<file path="config.mk">
export PLATFORM = ihp-sg13g2
export DESIGN_NAME = mu0_mem_arbiter
export DESIGN_NICKNAME = d
export VERILOG_FILES = /design/src/rtl/mu0_bus_pkg.sv /design/src/rtl/mu0_rr_pick.sv /design/src/rtl/mu0_mem_arbiter.sv
export SDC_FILE = /design/constraint.sdc
export NUM_CORES = 1
export LEC_CHECK = 0
export BUFFER_PORTS_ARGS = -buffer_cell sg13g2_buf_2
export CORE_UTILIZATION = 27
export CTS_CLUSTER_DIAMETER = 200
export CTS_CLUSTER_SIZE = 4
export DETAILED_ROUTE_END_ITERATION = 10
export SKIP_CTS_REPAIR_TIMING = 1
export SYNTH_ARGS = -nofsm -noshare
export SYNTH_HDL_FRONTEND = slang
export SYNTH_SLANG_ARGS = --single-unit
</file>
<file path="constraint.sdc">
create_clock -name clk -period 2.4 [get_ports clk]
set_clock_uncertainty 0.2 [all_clocks]
set_input_delay 0.12 -clock clk [delete_from_list [all_inputs] [get_ports clk]]
set_output_delay 0.12 -clock clk [all_outputs]
set_load 0.005 [all_outputs]
</file>
<file path="src/rtl/mu0_bus_pkg.sv">
// Shared bus definitions for the MU0 memory subsystem.
//   master_t : identifies which master (CPU or host) owns a transaction.
//   AW / DW  : default address and data widths, shared by the CPU core,
//              the RAM model and the memory arbiter.
package mu0_bus_pkg;

  typedef enum logic {
    MASTER_CPU  = 1'b0,
    MASTER_HOST = 1'b1
  } master_t;

  localparam int AW = 12;
  localparam int DW = 16;

endpackage

</file>
<file path="src/rtl/mu0_rr_pick.sv">
// Two-way round-robin picker with a host lock override.
// Ports:
//   clk, rst : clock and synchronous active-high reset
//   req[1:0] : request vector, bit 0 = CPU, bit 1 = host
//   lock     : host exclusive access; the CPU is never granted while high
//   gnt[1:0] : one-hot combinational grant for the current cycle (0 = none)
// Owns the last_grant pointer, which moves only on cycles with a grant.
module mu0_rr_pick
  import mu0_bus_pkg::*;
(
  input  logic       clk,
  input  logic       rst,
  input  logic [1:0] req,
  input  logic       lock,
  output logic [1:0] gnt
);

  master_t r_last_grant;

  // Grant selection: reset blocks all grants, lock serves only the host,
  // contention goes to the master not granted most recently.
  always_comb begin
    gnt = 2'b00;
    if (rst) begin
      gnt = 2'b00;
    end else if (lock) begin
      gnt = {req[1], 1'b0};
    end else if (req == 2'b11) begin
      if (r_last_grant == MASTER_HOST) begin
        gnt = 2'b01;
      end else begin
        gnt = 2'b10;
      end
    end else begin
      gnt = req;
    end
  end

  // Round-robin pointer; reset to HOST so the CPU wins the first contention.
  always_ff @(posedge clk) begin
    if (rst) begin
      r_last_grant <= MASTER_HOST;
    end else if (gnt[1]) begin
      r_last_grant <= MASTER_HOST;
    end else if (gnt[0]) begin
      r_last_grant <= MASTER_CPU;
    end else begin
      r_last_grant <= r_last_grant;
    end
  end

endmodule

</file>
<file path="src/rtl/mu0_mem_arbiter.sv">
// Shares one single-port synchronous RAM between the MU0 CPU and a
// host/debug loader port. At most one transaction is granted per cycle;
// the loser sees waitrequest. Read data returns one cycle after the grant
// and is steered to the requester with a readdatavalid strobe.
// Ports:
//   clk, rst                      : clock, synchronous active-high reset
//   c_* (address/read/write/...)  : CPU master port
//   h_* (address/read/write/...)  : host master port
//   h_lock                        : host exclusive access (CPU held off)
//   mem_*                         : RAM command and returned read data
//   grant_host                    : host owns the current cycle
// Commands are not latched: a stalled master must hold its command.
module mu0_mem_arbiter
  import mu0_bus_pkg::*;
#(
  parameter int AW = mu0_bus_pkg::AW,
  parameter int DW = mu0_bus_pkg::DW
) (
  input  logic          clk,
  input  logic          rst,
  input  logic [AW-1:0] c_address,
  input  logic          c_read,
  input  logic          c_write,
  input  logic [DW-1:0] c_writedata,
  output logic          c_waitrequest,
  output logic [DW-1:0] c_readdata,
  output logic          c_readdatavalid,
  input  logic [AW-1:0] h_address,
  input  logic          h_read,
  input  logic          h_write,
  input  logic [DW-1:0] h_writedata,
  output logic          h_waitrequest,
  output logic [DW-1:0] h_readdata,
  output logic          h_readdatavalid,
  input  logic          h_lock,
  output logic [AW-1:0] mem_address,
  output logic          mem_read,
  output logic          mem_write,
  output logic [DW-1:0] mem_writedata,
  input  logic [DW-1:0] mem_readdata,
  output logic          grant_host
);

  logic          w_c_req;
  logic          w_h_req;
  logic [1:0]    w_gnt;
  logic [AW-1:0] w_mem_address;
  logic          w_mem_read;
  logic          w_mem_write;
  logic [DW-1:0] w_mem_writedata;

  logic          r_rsp_valid;
  master_t       r_rsp_id;

  assign w_c_req = c_read | c_write;
  assign w_h_req = h_read | h_write;

  mu0_rr_pick u_pick (
    .clk  (clk),
    .rst  (rst),
    .req  ({w_h_req, w_c_req}),
    .lock (h_lock),
    .gnt  (w_gnt)
  );

  // Command mux onto the RAM; write dominates when a master raises both
  // strobes, so no read (and no response) is issued for that command.
  always_comb begin
    w_mem_address   = {AW{1'b0}};
    w_mem_read      = 1'b0;
    w_mem_write     = 1'b0;
    w_mem_writedata = {DW{1'b0}};
    if (w_gnt[1]) begin
      w_mem_address   = h_address;
      w_mem_read      = h_read & ~h_write;
      w_mem_write     = h_write;
      w_mem_writedata = h_writedata;
    end else if (w_gnt[0]) begin
      w_mem_address   = c_address;
      w_mem_read      = c_read & ~c_write;
      w_mem_write     = c_write;
      w_mem_writedata = c_writedata;
    end else begin
      w_mem_address   = {AW{1'b0}};
      w_mem_read      = 1'b0;
      w_mem_write     = 1'b0;
      w_mem_writedata = {DW{1'b0}};
    end
  end

  // Read response pipeline: remembers who issued the read one cycle ago.
  always_ff @(posedge clk) begin
    if (rst) begin
      r_rsp_valid <= 1'b0;
      r_rsp_id    <= MASTER_CPU;
    end else begin
      r_rsp_valid <= w_mem_read;
      r_rsp_id    <= w_gnt[1] ? MASTER_HOST : MASTER_CPU;
    end
  end

  assign mem_address   = w_mem_address;
  assign mem_read      = w_mem_read;
  assign mem_write     = w_mem_write;
  assign mem_writedata = w_mem_writedata;
  assign grant_host    = w_gnt[1];

  // During reset both ports stall regardless of what they request.
  assign c_waitrequest = rst | (w_c_req & ~w_gnt[0]);
  assign h_waitrequest = rst | (w_h_req & ~w_gnt[1]);

  // A response already in flight is still delivered during a reset cycle.
  assign c_readdata      = mem_readdata;
  assign h_readdata      = mem_readdata;
  assign c_readdatavalid = r_rsp_valid & (r_rsp_id == MASTER_CPU);
  assign h_readdatavalid = r_rsp_valid & (r_rsp_id == MASTER_HOST);

endmodule

</file>
<file path="ihp-sg13g2_excerpts/config.mk">
# Some lines of ihp-sg13g2/config.mk
# A value set with ?= is a default, which the design's own settings replace.
export DONT_USE_CELLS += \
sg13g2_lgcp_1 \
sg13g2_sighold \
sg13g2_slgcp_1 \
sg13g2_dfrbp_2
export IO_PLACER_V ?= Metal2
export IO_PLACER_H ?= Metal3
export CORE_MARGIN ?= 17.5
export PLACE_DENSITY ?= 0.65
export MIN_ROUTING_LAYER    ?= Metal2
export MAX_ROUTING_LAYER    ?= Metal5
</file>
<file path="ihp-sg13g2_excerpts/tech.lef">
# Some lines of ihp-sg13g2/lef/sg13g2_tech.lef
LAYER Metal2
  TYPE ROUTING ;
  DIRECTION VERTICAL ;
  PITCH 0.48 ;
  WIDTH 0.20 ;
END Metal2
LAYER Metal3
  TYPE ROUTING ;
  DIRECTION HORIZONTAL ;
  PITCH 0.42 ;
  WIDTH 0.20 ;
END Metal3
LAYER Metal4
  TYPE ROUTING ;
  DIRECTION VERTICAL ;
  PITCH 0.48 ;
  WIDTH 0.20 ;
END Metal4
LAYER Metal5
  TYPE ROUTING ;
  DIRECTION HORIZONTAL ;
  PITCH 0.42 ;
  WIDTH 0.20 ;
END Metal5
# Some lines of ihp-sg13g2/lef/sg13g2_stdcell.lef
SITE CoreSite
  CLASS CORE ;
  SIZE 0.48 BY 3.78 ;
END CoreSite
</file>
<file path="ihp-sg13g2_excerpts/setRC.tcl">
# Some lines of ihp-sg13g2/setRC.tcl
# kohm/um and pF/um, for estimates until the routed wires are extracted.
set_layer_rc -layer Metal2 -resistance 2.53519E-03 -capacitance 1.69121E-04
set_layer_rc -layer Metal3 -resistance 1.54329E-03 -capacitance 1.82832E-04
set_layer_rc -layer Metal4 -resistance 6.31424E-04 -capacitance 1.66454E-04
set_layer_rc -layer Metal5 -resistance 6.84051E-04 -capacitance 8.57431E-05
set_wire_rc -signal -resistance 2.07259E-03 -capacitance 1.73072E-04
set_wire_rc -clock -resistance 2.48603E-03 -capacitance 1.44812E-04
</file>
<file path="ihp-sg13g2_excerpts/cells.lib">
/* Parts of the Liberty data used for synthesis and timing (excerpt, values as in the source).
   Cells: for some kinds of gate, the type with the most instances after synthesis (run 1). Some
   cells of the worst setup path after layout (run 1) are included. Delay tables are given for some
   arcs of that path, cut to the rows and columns near its slews and loads. Where several tables fit
   an arc's edges, the slowest sets its delay; tables that set no delay on this path are left out.
   Other cells, attributes and tables are omitted. */
/* ihp-sg13g2/lib/sg13g2_stdcell_typ_1p20V_25C.lib */
library (sg13g2_stdcell_typ_1p20V_25C) {
  delay_model : table_lookup;
  capacitive_load_unit (1,pf);
  leakage_power_unit : "1pW";
  time_unit : "1ns";
  voltage_unit : "1V";
  input_threshold_pct_fall : 50;
  input_threshold_pct_rise : 50;
  nom_temperature : 25;
  nom_voltage : 1.2;
  output_threshold_pct_fall : 50;
  output_threshold_pct_rise : 50;
  slew_lower_threshold_pct_fall : 20;
  slew_lower_threshold_pct_rise : 20;
  slew_upper_threshold_pct_fall : 80;
  slew_upper_threshold_pct_rise : 80;
  operating_conditions (sg13g2_stdcell_typ_1p20V_25C) {
    process : 1;
    temperature : 25;
    voltage : 1.2;
  }
  lu_table_template (TIMING_DELAY_7x7ds1) {
    variable_1 : input_net_transition;
    variable_2 : total_output_net_capacitance;
  }
  cell (sg13g2_a21o_1) {
    area : 12.7008;
    cell_leakage_power : 158.296;
    pin (X) {
      direction : "output";
      function : "((A1*A2)+B1)";
      max_capacitance : 0.3;
      timing () {
        related_pin : "A1";
        timing_sense : positive_unate;
        timing_type : combinational;
        when : "!B1";
        cell_rise (TIMING_DELAY_7x7ds1) {
          index_1 ("0.0966, 0.174, 0.3294");
          index_2 ("0.001, 0.0234");
          values ( \
            "0.116643, 0.187459", \
            "0.142067, 0.214006", \
            "0.179515, 0.252822" \
          );
        }
      }
    }
    pin (A1) {
      direction : "input";
      capacitance : 0.00271758;
    }
    pin (A2) {
      direction : "input";
      capacitance : 0.00280734;
    }
    pin (B1) {
      direction : "input";
      capacitance : 0.00263163;
    }
  }
  cell (sg13g2_buf_1) {
    area : 7.2576;
    cell_leakage_power : 110.317;
    pin (X) {
      direction : "output";
      function : "A";
      max_capacitance : 0.3;
      timing () {
        related_pin : "A";
        timing_sense : positive_unate;
        timing_type : combinational;
        cell_rise (TIMING_DELAY_7x7ds1) {
          index_1 ("0.0186, 0.0966, 0.174");
          index_2 ("0.0234, 0.039");
          values ( \
            "0.115315, 0.158891", \
            "0.149228, 0.192875", \
            "0.170779, 0.214343" \
          );
        }
      }
    }
    pin (A) {
      direction : "input";
      capacitance : 0.00226339;
    }
  }
  cell (sg13g2_dfrbpq_1) {
    area : 48.9888;
    pin (Q) {
      direction : "output";
      function : "IQ";
      max_capacitance : 0.3;
      timing () {
        related_pin : "CLK";
        timing_sense : non_unate;
        timing_type : rising_edge;
        cell_rise (TIMING_DELAY_7x7ds1) {
          index_1 ("0.0186, 0.0966");
          index_2 ("0.0234, 0.039");
          values ( \
            "0.221556, 0.264872", \
            "0.259702, 0.303134" \
          );
        }
      }
    }
    pin (CLK) {
      direction : "input";
      capacitance : 0.00276968;
    }
    pin (D) {
      direction : "input";
      capacitance : 0.00141962;
    }
    pin (RESET_B) {
      direction : "input";
      capacitance : 0.00508666;
    }
    ff (IQ,IQN) {
      clear : "RESET_B'";
      clocked_on : "CLK";
      next_state : "D";
    }
  }
  cell (sg13g2_inv_1) {
    area : 5.4432;
    pin (Y) {
      direction : "output";
      function : "!(A)";
      max_capacitance : 0.3;
      timing () {
        related_pin : "A";
        timing_sense : negative_unate;
        timing_type : combinational;
        cell_fall (TIMING_DELAY_7x7ds1) {
          index_1 ("0.0966, 0.174");
          index_2 ("0.001, 0.0234");
          values ( \
            "0.0396842, 0.11785", \
            "0.0504068, 0.151895" \
          );
        }
      }
    }
    pin (A) {
      direction : "input";
      capacitance : 0.00286745;
    }
  }
  cell (sg13g2_nand2b_1) {
    area : 9.072;
    cell_leakage_power : 128.618;
    pin (Y) {
      direction : "output";
      function : "!(!A_N*B)";
      max_capacitance : 0.3;
    }
    pin (A_N) {
      direction : "input";
      capacitance : 0.00224218;
    }
    pin (B) {
      direction : "input";
      capacitance : 0.00302537;
    }
  }
}
</file>
# Yosys cells after proc, flatten, opt, wreduce, memory -nomap -nowiden
# Cells that the tools add are included.
dict set report classes {
  n_eq_ne 1
  muxes 13
  bitwise_logic 15
  n_reduce_logical 1
}
# cell count
set ops {}
lappend ops {{$mux W16} 2}
lappend ops {{$mux W12} 2}
lappend ops {{$mux W2} 4}
lappend ops {{$and A1 B1 Y1} 6}
lappend ops {{$mux W1} 5}
lappend ops {{$not A1 Y1} 5}
lappend ops {{$or A1 B1 Y1} 4}
lappend ops {{$eq A2 B2 Y1 const B} 1}
lappend ops {{$reduce_or A2 Y1} 1}
dict set report totals {
  regBits 3
  wordCells 33
}

# Logic depth before layout (Yosys ltp)
# Gate-level depths: netlist (run 1).
dict set report depth {
  word_depth 8
  ltp_mapped 5
}

# By module
# Synthesis (run 1) repeated with hierarchy kept, for this count alone.
dict set report hier_totals {
  cells_unflattened 126
  area_unflattened_um2 1194.6
}
# mod instances cells_each area_per_inst_um2 seq_area_each_um2
set by_module_without_submodules {}
lappend by_module_without_submodules {mu0_mem_arbiter 1 115 1044.0 98.0}
lappend by_module_without_submodules {mu0_rr_pick 1 11 150.6 49.0}

# Worst setup path before layout (run 1)
# No wires, ideal clock.
dict set report synth_timing {
  kind {register -> output}
  from {register u_pick.r_last_grant}
  to {output port mem_address[0]}
  arrival_ns 0.709
  t_required_ns 2.080
  setup_slack_ns 1.371
  stages_incl_launch_ff 6
  path_buffers 2
  cell_sequence {dfrbpq_1 inv_1 a221oi_1 buf_4 buf_8 a21o_1}
}
dict set report synth_between {
  elab_chain_cells 6
}
# item line
set synth_lines {}
lappend synth_lines {{from (decl)} mu0_rr_pick.sv:18} ;# master_t r_last_grant;
lappend synth_lines {{from (signal assigned)} mu0_rr_pick.sv:48} ;# r_last_grant <= r_last_grant;
lappend synth_lines {{$mux W2 (*)} mu0_rr_pick.sv:29} ;# if (r_last_grant == MASTER_HOST) begin
lappend synth_lines {{$mux W2 (*)} mu0_rr_pick.sv:28} ;# end else if (req == 2'b11) begin
lappend synth_lines {{$mux W2 (*)} mu0_rr_pick.sv:26} ;# end else if (lock) begin
lappend synth_lines {{$mux W2 (*)} mu0_rr_pick.sv:24} ;# if (rst) begin
lappend synth_lines {{$mux W12} mu0_mem_arbiter.sv:78} ;# end else if (w_gnt[0]) begin
lappend synth_lines {{$mux W12 (*)} mu0_mem_arbiter.sv:73} ;# if (w_gnt[1]) begin
lappend synth_lines {{to (decl)} mu0_mem_arbiter.sv:36} ;# output logic [AW-1:0] mem_address,
# Mark *: on every way between the ends. The rest lies on a longest branch, timed or not.

# Worst setup path in the final report (run 1)
dict set report layout_timing {
  from {register u_pick.r_last_grant}
  to {output port mem_writedata[14]}
}
dict set report layout_between {
  elab_chain_cells 6
}
# item line
set layout_lines {}
lappend layout_lines {{$mux W2 (*)} mu0_rr_pick.sv:29}
lappend layout_lines {{$mux W2 (*)} mu0_rr_pick.sv:28}
lappend layout_lines {{$mux W2 (*)} mu0_rr_pick.sv:26}
lappend layout_lines {{$mux W2 (*)} mu0_rr_pick.sv:24}
lappend layout_lines {{$mux W16} mu0_mem_arbiter.sv:78}
lappend layout_lines {{$mux W16 (*)} mu0_mem_arbiter.sv:73}
lappend layout_lines {{to (decl)} mu0_mem_arbiter.sv:39} ;# output logic [DW-1:0] mem_writedata,
# Marks and branches as above.

# Use of the excerpt's cells after synthesis (run 1)
# cell_type count area_um2
set synth_cells_by_type {}
lappend synth_cells_by_type {buf_1 45 326.6}
lappend synth_cells_by_type {a21o_1 32 406.4}
lappend synth_cells_by_type {nand2b_1 30 272.2}
lappend synth_cells_by_type {inv_1 7 38.1}
lappend synth_cells_by_type {dfrbpq_1 3 147.0}
lappend synth_cells_by_type {{other types (13)} 85 965.3}
lappend synth_cells_by_type {{all cells} 202 2155.5}

# Slew, load and delay along the final worst setup path (run 1)
# Loads are pin plus wire capacitance. Wire resistance can move a delay away from a plain table lookup.
dict set report layout_path_start {
  kind {register -> output}
  launch_clk_at_ns 0.1500
}
# cell_type pins edges wire_delay_in_ns in_slew_ns fanout load_cap_pF cell_delay_ns t_out_ns
set layout_path_arcs {}
lappend layout_path_arcs {dfrbpq_1 {CLK to Q} {rise to rise} 0.0000 0.0259 6 0.0264 0.2332 0.3833}
lappend layout_path_arcs {inv_1 {A to Y} {rise to fall} 0.0004 0.1130 1 0.0042 0.0540 0.4377}
lappend layout_path_arcs {a221oi_1 {B2 to Y} {fall to rise} 0.0000 0.0358 7 0.0315 0.3846 0.8224}
lappend layout_path_arcs {buf_2 {A to X} {rise to rise} 0.0004 0.4425 8 0.0341 0.2280 1.0508}
lappend layout_path_arcs {buf_1 {A to X} {rise to rise} 0.0009 0.0885 8 0.0311 0.1668 1.2186}
lappend layout_path_arcs {a21o_1 {A1 to X} {rise to rise} 0.0002 0.1326 1 0.0043 0.1389 1.3577}
lappend layout_path_arcs {buf_2 {A to X} {rise to rise} 0.0000 0.0351 1 0.0089 0.0760 1.4338}
dict set report layout_capture {
  arrival_ns 1.4339
  t_required_ns 2.0800
  setup_slack_ns 0.6461
}

==> metrics, run 1 <==
Final Wtd Congestion=approximately 0.56; DRC viols=0; worst hold path type=input pin to flop; Routed wire per std cell=24.0 um; Seq/Total Area, Yosys=0.0682; Synth Area per Inst=approximately 11 sq um; Min-Delay Endpoint=r_rsp_valid; Setup TNS Final=0 ns; fmax=approximately 570 MHz; H-Tree Depth=1; initial antenna violation count=0; diode count=0; number of fill cells=between 500 and 600; crit start category=flop; Rel. slew slack=0.824; hold wc startpoint=c_read; Setup Crit Path Kind=flop to output pin; number of max-cap violations=0; most frequent CP cell=buf_2; post-synth top area share=0.202; Worst IR Drop VDD=around 1.2 mV; Final Util=0.369; worst reg2reg path depth=3; Lkg Pwr=between 300 and 400 nW; Final WS setup=between 0.6 and 0.7 ns; largest net degree at the start of global routing=9; pwr dens=between 100 and 150 nW/um^2; Worst path slowest cell=a221oi_1; Hold Crit Depth=3; Initial Util=0.279; RSZ-0062 raised after global routing=no; Total Routing Usage GR=0.0565; root buf cell=buf_4; period utilization=0.731; total wire length=~6700 um; Worst-Margin Slew=0.442 ns; proportion of layout cells with a drive suffix above 1=0.363; Critical Path AT=between 1 and 1.5 ns; Area growth syn-to-layout=32.3%; Yosys top cell by area=a221oi_1; clock-pin slew on the worst setup and hold paths=0.03 ns; Worst R2R Setup Slack=1.31 ns; Clock Sinks=3; Clk Latency, worst-skew pair=about 0.15 ns; reg-to-reg startpoint=u_pick.r_last_grant; first-pass GRT wire length=approximately 10000 um; Final Non-Filler Cells=between 200 and 300; die height=between 100 and 150 um; DR vias/cell=about 5.2; routed vias=1459; Final nets=about 360; Iter 0 DRT Violations=54; core area=7720 sq um; Worst Path Required=~2.1 ns; antenna viol nets, final=0; PnR Total Power=slightly above 0.3 mW; DIE WIDTH=about 120 um; Hold Fails Final Rpt=0; synth warn=1; Synth Register Bits=3; post-placement setup slack=about 0.75 ns; FP Rows=23; Critical Path End Type=output pin; vias in the first global route=~1600; hold_ws=between 0.01 and 0.015 ns; CTS Buf Count=3; status=complete, no violations; worst reg2reg endpoint=u_pick.r_last_grant; Setup violations, final=0; fin. max-slew vios=0; Yosys cell types=18; CP cell instances=inv_1 > a221oi_1 > buf_2 > buf_1 > a21o_1 > buf_2; CP peak stage delay=~0.38 ns; Worst Path Max Fanout=8; final design area excluding fillers=about 2900 sq um; # port buffers=97; Detailed Routing Iterations Pass 1=4; clock buffer depth=2; Synth area leaders=a221oi_1 20%, a21o_1 19%, buf_1 15%; die area=about 15000 sq um; Tmin final=1.75 ns; Gate Count Post-Synth=roughly 200; DP Cell Count=between 200 and 300; detailed placement HPWL=approximately 5800 um; clock tree from TritonCTS=built; placed cell area=around 2800 sq um; I/O pin count=around 150; mapped cell area=approximately 2200 sq um; Overflow after GRT=0; Well Taps=0; max-fanout violation count=0
-- where the power goes --
| part | total (mW) | switching [mW] | internal, mW |
|---|---|---|---|
| clock | 0.0628 | 0.0160 | 0.0465 |
| sequential | 0.0712 | 0.00148 | 0.0697 |
| combinational | 0.171 | 0.0765 | 0.0948 |
| total | 0.305 | 0.0940 | 0.211 |
-- sequential cells by signal (all words and copies together) (netlist names) --
name,count
r_rsp_id,1
r_rsp_valid,1
u_pick.r_last_grant,1
-- synthesized netlist by cell type --
cell type  number
nand2b_1       30
or2_1           2
dfrbpq_1        3
buf_2           7
nor3_1          2
nor2b_1        30
buf_4           1
nor2_1          2
a21o_1         32
buf_1          45
a21oi_1         2
nand4_1         1
and2_1          2
a221oi_1       30
buf_8           2
tiehi           1
inv_1           7
o21ai_1         3
-- how the worst max path moves through the flow --
stage               cells past startpoint  slack, ns           startpoint                 to
floorplan                               5       1.37  u_pick.r_last_grant     mem_address[0]
finish                                  6       0.65  u_pick.r_last_grant  mem_writedata[14]
global placement                        7       0.81              h_write  mem_writedata[10]
global route                            6       0.49  u_pick.r_last_grant   mem_writedata[7]
CTS                                     6       0.63  u_pick.r_last_grant  mem_writedata[12]
detailed placement                      7       0.75              h_write  mem_writedata[12]
-- final cells by class --
class	instances	area, sq um	area share
Timing Repair Buffer	125	1090	0.380
Clock inverter	1	5.44	0.00191
Tie cell	3	21.8	0.00763
Inverter	7	38.1	0.0134
Sequential cell	3	147	0.0515
Clock buffer	3	43.5	0.0153
Multi-Input combinational cell	136	1510	0.530
-- per-layer routing --
| metal | track usage | wire length [um] | vias to the layer above | share of wire |
|---|---|---|---|---|
| Metal5 | 0 | 0 | - | 0 |
| Metal4 | 0.000915 | 9 | 0 | 0.0013 |
| Metal3 | 0.0988 | 3230 | 5 | 0.48 |
| Metal2 | 0.130 | 3450 | 626 | 0.52 |
| Metal1 | - | - | 828 | - |
-- cells in the final DEF (no fill, tap or decap) --
| cell | netlist | final |
|---|---|---|
| tiehi | 1 | 3 |
| a221oi_1 | 30 | 30 |
| buf_2 | 7 | 98 |
| buf_1 | 45 | 27 |
| or2_1 | 2 | 2 |
| nor3_1 | 2 | 2 |
| dfrbpq_1 | 3 | 3 |
| a21o_1 | 32 | 32 |
| a21oi_1 | 2 | 2 |
| buf_4 | 1 | 3 |
| nand2b_1 | 30 | 30 |
| and2_1 | 2 | 2 |
| o21ai_1 | 3 | 3 |
| nor2b_1 | 30 | 30 |
| nand4_1 | 1 | 1 |
| nor2_1 | 2 | 2 |
| inv_1 | 7 | 8 |
-- critical path, delay by kind of cell (launching register included) --
family	cells	cell delay [ns]
DFF	1	0.23
AOI/OAI and AO/OA	2	0.52
buffers and inverters	4	0.53
-- kinds of logic (layout without fill, tap and decap cells) --
group / count (synthesis) / count (layout) / share of synthesized area
compound gates: 67 / 67 / 0.412
buf+inv: 62 / 136 / 0.227
flops: 3 / 3 / 0.0682
other cells: 1 / 3 / 0.00337
simple gates: 69 / 69 / 0.290
(Power assumes the default switching activity.)
==> run 2, diff against run 1 <==
--- a/config.mk
+++ b/config.mk
@@ -5,11 +5,13 @@
 export SDC_FILE = /design/constraint.sdc
 export NUM_CORES = 1
 export LEC_CHECK = 0
+export ABC_AREA = 1
 export BUFFER_PORTS_ARGS = -buffer_cell sg13g2_buf_2
 export CORE_UTILIZATION = 27
 export CTS_CLUSTER_DIAMETER = 200
 export CTS_CLUSTER_SIZE = 4
 export DETAILED_ROUTE_END_ITERATION = 10
+export PLACE_DENSITY = 0.68
 export SKIP_CTS_REPAIR_TIMING = 1
 export SYNTH_ARGS = -nofsm -noshare
 export SYNTH_HDL_FRONTEND = slang
==> constraint.sdc (replaced) <==
create_clock -name clk -period 1.73 [get_ports clk]
set_clock_uncertainty 0.2 [all_clocks]
set_input_delay 0.0865 -clock clk [delete_from_list [all_inputs] [get_ports clk]]
set_output_delay 0.0865 -clock clk [all_outputs]
set_load 0.005 [all_outputs]
==> metrics, run 2 <==
Reg power frac=0.243 (+0.010); Int Power=0.280 mW (+33%); area of the multi-input gates=954 sq um (-37%); pwr dens=163 nW/um^2 (+52%); fmax=between 600 and 700 MHz; failing checks=hold timing; Gate Count Post-Synth=168 (-17%); clock buffer depth=2 (unchanged); largest net degree at the start of global routing=9 (unchanged); Seq/Total Area, Yosys=0.0898 (+0.0216); Well Taps=0 (unchanged); clock share of power=0.217 (+0.011); diode count=0 (unchanged); initial antenna violation count=0 (unchanged); mapped cell area=1640 sq um (-24%); post-placement setup slack=0.503 ns (-0.247 ns); Logic pwr share=0.540 (-0.021); Worst Path Required=1.44 ns (-0.64 ns); Worst IR Drop VDD=0.788 mV (-34%); top-count cell post-synth=nand3_1; Synth Register Bits=3 (unchanged); proportion of layout cells with a drive suffix above 1=0.433 (+0.0696); Overflow after GRT=0 (unchanged); most frequent cells in the layout=98 x buf_2, 60 x nand3_1, 36 x nand2_1; Hold Fails Final Rpt=2 (+2); antenna viol nets, final=0 (unchanged); worst hold path type=input pin to flop; Critical Path AT=1.27 ns (-0.16 ns); crit start category=input pin; status=finished with violations; clock-pin slew on the worst setup and hold paths=0.03 ns (about the same); Rel. slew slack=0.928 (+0.105); RSZ-0062 raised after global routing=no; Clk Latency, worst-skew pair=0.15 ns (about the same); detailed placement HPWL=4800 um (-17%); Lkg Pwr=222 nW (-29%); Detailed Routing Iterations Pass 1=4 (unchanged); Final Wtd Congestion=0.572 (+2.4%); vias in the first global route=1253 (-24%); fin. max-slew vios=0 (unchanged); Setup Crit Path Kind=input pin to output pin; clock tree from TritonCTS=built; H-Tree Depth=1 (unchanged); root buf cell=buf_4; synth warn=1 (unchanged); Yosys cell types=15 (-3); Setup violations, final=0 (unchanged); number of max-cap violations=0 (unchanged); FP Rows=20 (-13%); post-synth top area share=0.333 (+0.131); number of fill cells=401 (-27%); PnR Total Power=0.410 mW (+34%); DRC viols=0 (unchanged); Main synth FF type=dfrbpq_1; Net Sw Frac=0.315 (+0.00691); Metal2 Wirelength=3420 um (-0.78%); Metal4 Wirelength=49 um (+440%); core area=5840 sq um (-24%); Clock Sinks=3 (unchanged); Critical Path End Type=output pin; Final Util=0.431 (+0.0616); Final WS setup=0.176 ns (-0.470 ns); DR vias/cell=4.76 (-9.3%); first-pass GRT wire length=7890 um (-22%); routed vias=1243 (-15%); Routed wire per std cell=23.6 um (-1.9%); Psw=0.129 mW (+37%); I/O pin count=146 (unchanged); Total Routing Usage GR=0.0560 (-0.000515); DIE WIDTH=113 um (-9.2%); hold_ws=-0.0116 ns (-0.0241 ns); Setup TNS Final=0 ns (unchanged); max-fanout violation count=0 (unchanged); most common cell after layout, fill and taps aside=buf_2; CP cell instances=dlygate4sd3_1 > buf_2 > nor2_2 > inv_1 > nand2_2 > buf_1 > buf_1 > nand3_1 > nand2_1 > buf_2; Area growth syn-to-layout=53.9%; Iter 0 DRT Violations=55 (+1.9%); synth cell count leaders=60 x nand3_1, 36 x nand2_1, 32 x buf_1; period utilization=0.898; die area=12700 sq um (-18%); Synth Area per Inst=9.74 sq um (-8.7%); reg-to-reg startpoint=u_pick.r_last_grant; Yosys top cell by area=nand3_1; Worst Path Max Fanout=8 (unchanged); sequential cell area=147 sq um (unchanged); CTS Buf Count=3 (unchanged); total wire length=6160 um (-7.9%); registers with the most flip-flops=r_rsp_id (1), r_rsp_valid (1), u_pick.r_last_grant (1); Synth area leaders=nand3_1 33%, nand2_1 16%, buf_1 14%; die height=113 um (-9.2%); CP peak stage delay=0.36 ns (-0.02 ns); origin of the worst setup path=c_write; Worst path slowest cell=dlygate4sd3_1; Worst-Margin Slew=0.180 ns (-0.263 ns); wire length on Metal3=2690 um (-17%); Tmin final=about 1.6 ns; Final nets=341 (-4.7%); hold wc startpoint=rst; Initial Util=0.280 (+0.000923); # port buffers=97 (unchanged)
==> run 2: cell type report <==
class | instances | area share
tie | 3 | 0.00865
timing repair buffer | 131 | 0.512
clock inverter | 1 | 0.00216
inverter | 9 | 0.0223
multi-input combinational | 111 | 0.379
sequential | 3 | 0.0584
clock buffer | 3 | 0.0173
==> run 2: worst max-delay path: cells and delay by family <==
kind,cells,cell delay [ns]
buf+inv,6,0.90
simple gates,4,0.28
==> run 2: stage by stage <==
step | instances | hold slack (ns) | area, sq um
floorplan | 170 | 0.0197 | 1650
global placement | 240 | -0.0270 | 2190
detailed placement | 240 | -0.0270 | 2190
CTS | 244 | -0.0351 | 2240
global route | 261 | 0.00434 | 2520
finish | 261 | -0.0116 | 2520
==> run 2: path summary, 6_finish.rpt <==
path | to | depth (start not counted) | slack [ns]
setup reg to reg | u_pick.r_last_grant | 7 | 0.62
setup / recovery | mem_writedata[0] | 10 | 0.18
hold reg to reg | u_pick.r_last_grant | 2 | 0.16
hold / removal | u_pick.r_last_grant | 3 | -0.01
==> run 2: logic make-up (layout without fill, tap and decap cells) <==
kind of cell	Yosys count	in the layout	synth area share
flip-flops	3	3	0.0898
AO/OA/AOI/OAI	2	2	0.0111
other	1	3	0.00443
AND/OR/NAND/NOR	109	109	0.572
buffers and inverters	53	144	0.323
==> run 2: power by group through the flow <==
stage	Clock [mW]	Sequential, mW	Combinational (mW)
after floorplan	0	0.0995	0.120
after global placement	0	0.0997	0.189
after detailed placement	0	0.100	0.190
after CTS	0.0916	0.0995	0.191
after global routing	0.0968	0.0998	0.244
final	0.0889	0.0996	0.221
==> run 2: per-layer routing <==
layer,track usage,share of wire
Metal5,0,0
Metal4,0.000382,0.0080
Metal3,0.0915,0.44
Metal2,0.138,0.56
==> run 3, diff against run 2 <==
==> constraint.sdc (replaced) <==
create_clock -name clk -period 1.73 [get_ports clk]
set_clock_uncertainty 0.2 [all_clocks]
set_input_delay 0.173 -clock clk [delete_from_list [all_inputs] [get_ports clk]]
set_output_delay 0.173 -clock clk [all_outputs]
set_load 0.005 [all_outputs]
==> metrics, run 3 (synthesis gave the netlist of run 2 again) <==
status=complete, no violations; antenna viol nets, final=0 (unchanged); largest net degree at the start of global routing=9 (unchanged); number of max-cap violations=0 (unchanged); I/O pin count=146 (unchanged); reg-to-reg startpoint=u_pick.r_last_grant; registers with the most flip-flops=r_rsp_id (1), r_rsp_valid (1), u_pick.r_last_grant (1); Total Routing Usage GR=0.0528 (-0.00313); routed vias=1169 (-6.0%); Worst-Margin Slew=0.165 ns (-0.0145 ns); wire length on Metal3=2590 um (-3.6%); most frequent cells in the layout=103 x buf_2, 60 x nand3_1, 36 x nand2_1; CP cell instances=inv_1 > nor2_2 > nand2_2 > buf_8 > buf_1 > nand3_1 > nand2_1 > buf_2; Critical Path End Type=output pin; vias in the first global route=1213 (-3.2%); crit start category=flop; Min-Delay Endpoint=r_rsp_valid; Initial Util=0.280 (unchanged); Iter 0 DRT Violations=38 (-31%); Clk Latency, worst-skew pair=0.15 ns (about the same); worst hold path type=input pin to flop; Worst Path Max Fanout=8 (unchanged); # port buffers=97 (unchanged); initial antenna violation count=0 (unchanged); sequential cell area=147 sq um (unchanged); Worst Path Required=1.36 ns (-0.08 ns); Overflow after GRT=0 (unchanged); number of fill cells=411 (+2.5%); fin. max-slew vios=0 (unchanged); Worst IR Drop VDD=1.94 mV (+150%); proportion of layout cells with a drive suffix above 1=0.480 (+0.0467); Metal2 Wirelength=2690 um (-21%); Clock Sinks=3 (unchanged); Hold Fails Final Rpt=0 (-2); DR vias/cell=4.75 (-0.22%); PnR Total Power=0.380 mW (-7.2%); FP Rows=20 (unchanged); die area=12700 sq um (unchanged); most common cell after layout, fill and taps aside=buf_2; Critical Path AT=1.04 ns (-0.23 ns); Setup TNS Final=0 ns (unchanged); Worst path slowest cell=dfrbpq_1; CP peak stage delay=0.18 ns (-0.18 ns); Setup Crit Path Kind=flop to output pin; Worst R2R Setup Slack=0.85 ns (+0.23 ns); Top Metal Used=Metal4; Lkg Pwr=233 nW (+5.0%); area of the multi-input gates=954 sq um (unchanged); die height=113 um (unchanged); Well Taps=0 (unchanged); Hold Crit Depth=4 (+1); first-pass GRT wire length=7510 um (-4.8%); hold wc startpoint=c_write; max-fanout violation count=0 (unchanged); total wire length=5290 um (-14%); H-Tree Depth=1 (unchanged); Tmin final=1.42 ns (-0.136 ns); Routed wire per std cell=21.5 um (-8.8%); DRC viols=0 (unchanged); detailed placement HPWL=4700 um (-2.1%); worst reg2reg endpoint=r_rsp_valid; CTS Buf Count=3 (unchanged); Detailed Routing Iterations Pass 1=4 (unchanged); diode count=0 (unchanged); DIE WIDTH=113 um (unchanged); Rel. slew slack=0.934 (+0.00577); CP delay by family, top=buffers and inverters; RSZ-0062 raised after global routing=no; core area=5840 sq um (unchanged); worst reg2reg path depth=5 (-2); clock buffer depth=2 (unchanged); Metal4 Wirelength=7 um (-86%); clock-pin slew on the worst setup and hold paths=0.03 ns (about the same); Final nets=326 (-4.4%); Area growth syn-to-layout=38.9%; fmax=705 MHz (+9.6%); clock tree from TritonCTS=built; Final Wtd Congestion=0.582 (+1.7%); period utilization=0.819 (-0.0788); pwr dens=167 nW/um^2 (+2.8%); Setup violations, final=0 (unchanged); Buf/Inv on CP=4 (-2); root buf cell=buf_4
-- run 3: changes by cell type in the layout (fill, tap and decap cells not counted) --
cell	change
dlygate4sd3_1	-17
buf_2	+5
buf_1	-3
buf_4	-1
buf_8	+1
-- run 3: power breakdown --
| part | switching [mW] | internal, mW |
|---|---|---|
| combinational | 0.0923 | 0.101 |
| clock | 0.0225 | 0.0646 |
| sequential | 0.00137 | 0.0978 |
| total | 0.116 | 0.264 |
-- run 3: worst min-delay path: stages --
cell     delay, ns
buf_2         0.07
nor2b_1       0.03
nand3_1       0.05
nand2_1       0.05
-- run 3: how the worst max path moves through the flow --
| stage | endpoint | start | depth (start not counted) |
|---|---|---|---|
| 5_1_grt | mem_writedata[7] | u_pick.r_last_grant | 8 |
| 4_1_cts | mem_writedata[12] | u_pick.r_last_grant | 8 |
| 6_report | mem_writedata[12] | u_pick.r_last_grant | 8 |
| 2_1_floorplan | mem_address[10] | h_lock | 6 |
| 3_3_place_gp | mem_address[0] | rst | 9 |
| 3_5_place_dp | mem_writedata[12] | rst | 9 |
-- run 3: metal layers --
layer,track usage,vias up
Metal1,-,670
Metal2,0.120,493
Metal3,0.0941,6
Metal4,0.000382,0
Metal5,0,-
-- run 3: final cells by class --
cell class | instances | share of cell area
timing repair buffer | 116 | 0.460
multi-input combinational | 111 | 0.420
sequential | 3 | 0.0646
inverter | 9 | 0.0247
clock buffer | 3 | 0.0192
tie | 3 | 0.00958
clock inverter | 1 | 0.00239
-- run 3: through the flow --
step / cells / hold WS [ns] / setup WS [ns] / cell area, sq um / utilization
after floorplan: 170 / 0.106 / 0.765 / 1650 / -
after global placement: 242 / 0.126 / 0.373 / 2220 / 0.381
after detailed placement: 242 / 0.139 / 0.377 / 2220 / 0.381
after CTS: 246 / 0.0608 / 0.310 / 2270 / 0.389
after global routing: 246 / 0.0757 / 0.232 / 2270 / 0.389
final: 246 / 0.0582 / 0.312 / 2270 / 0.389
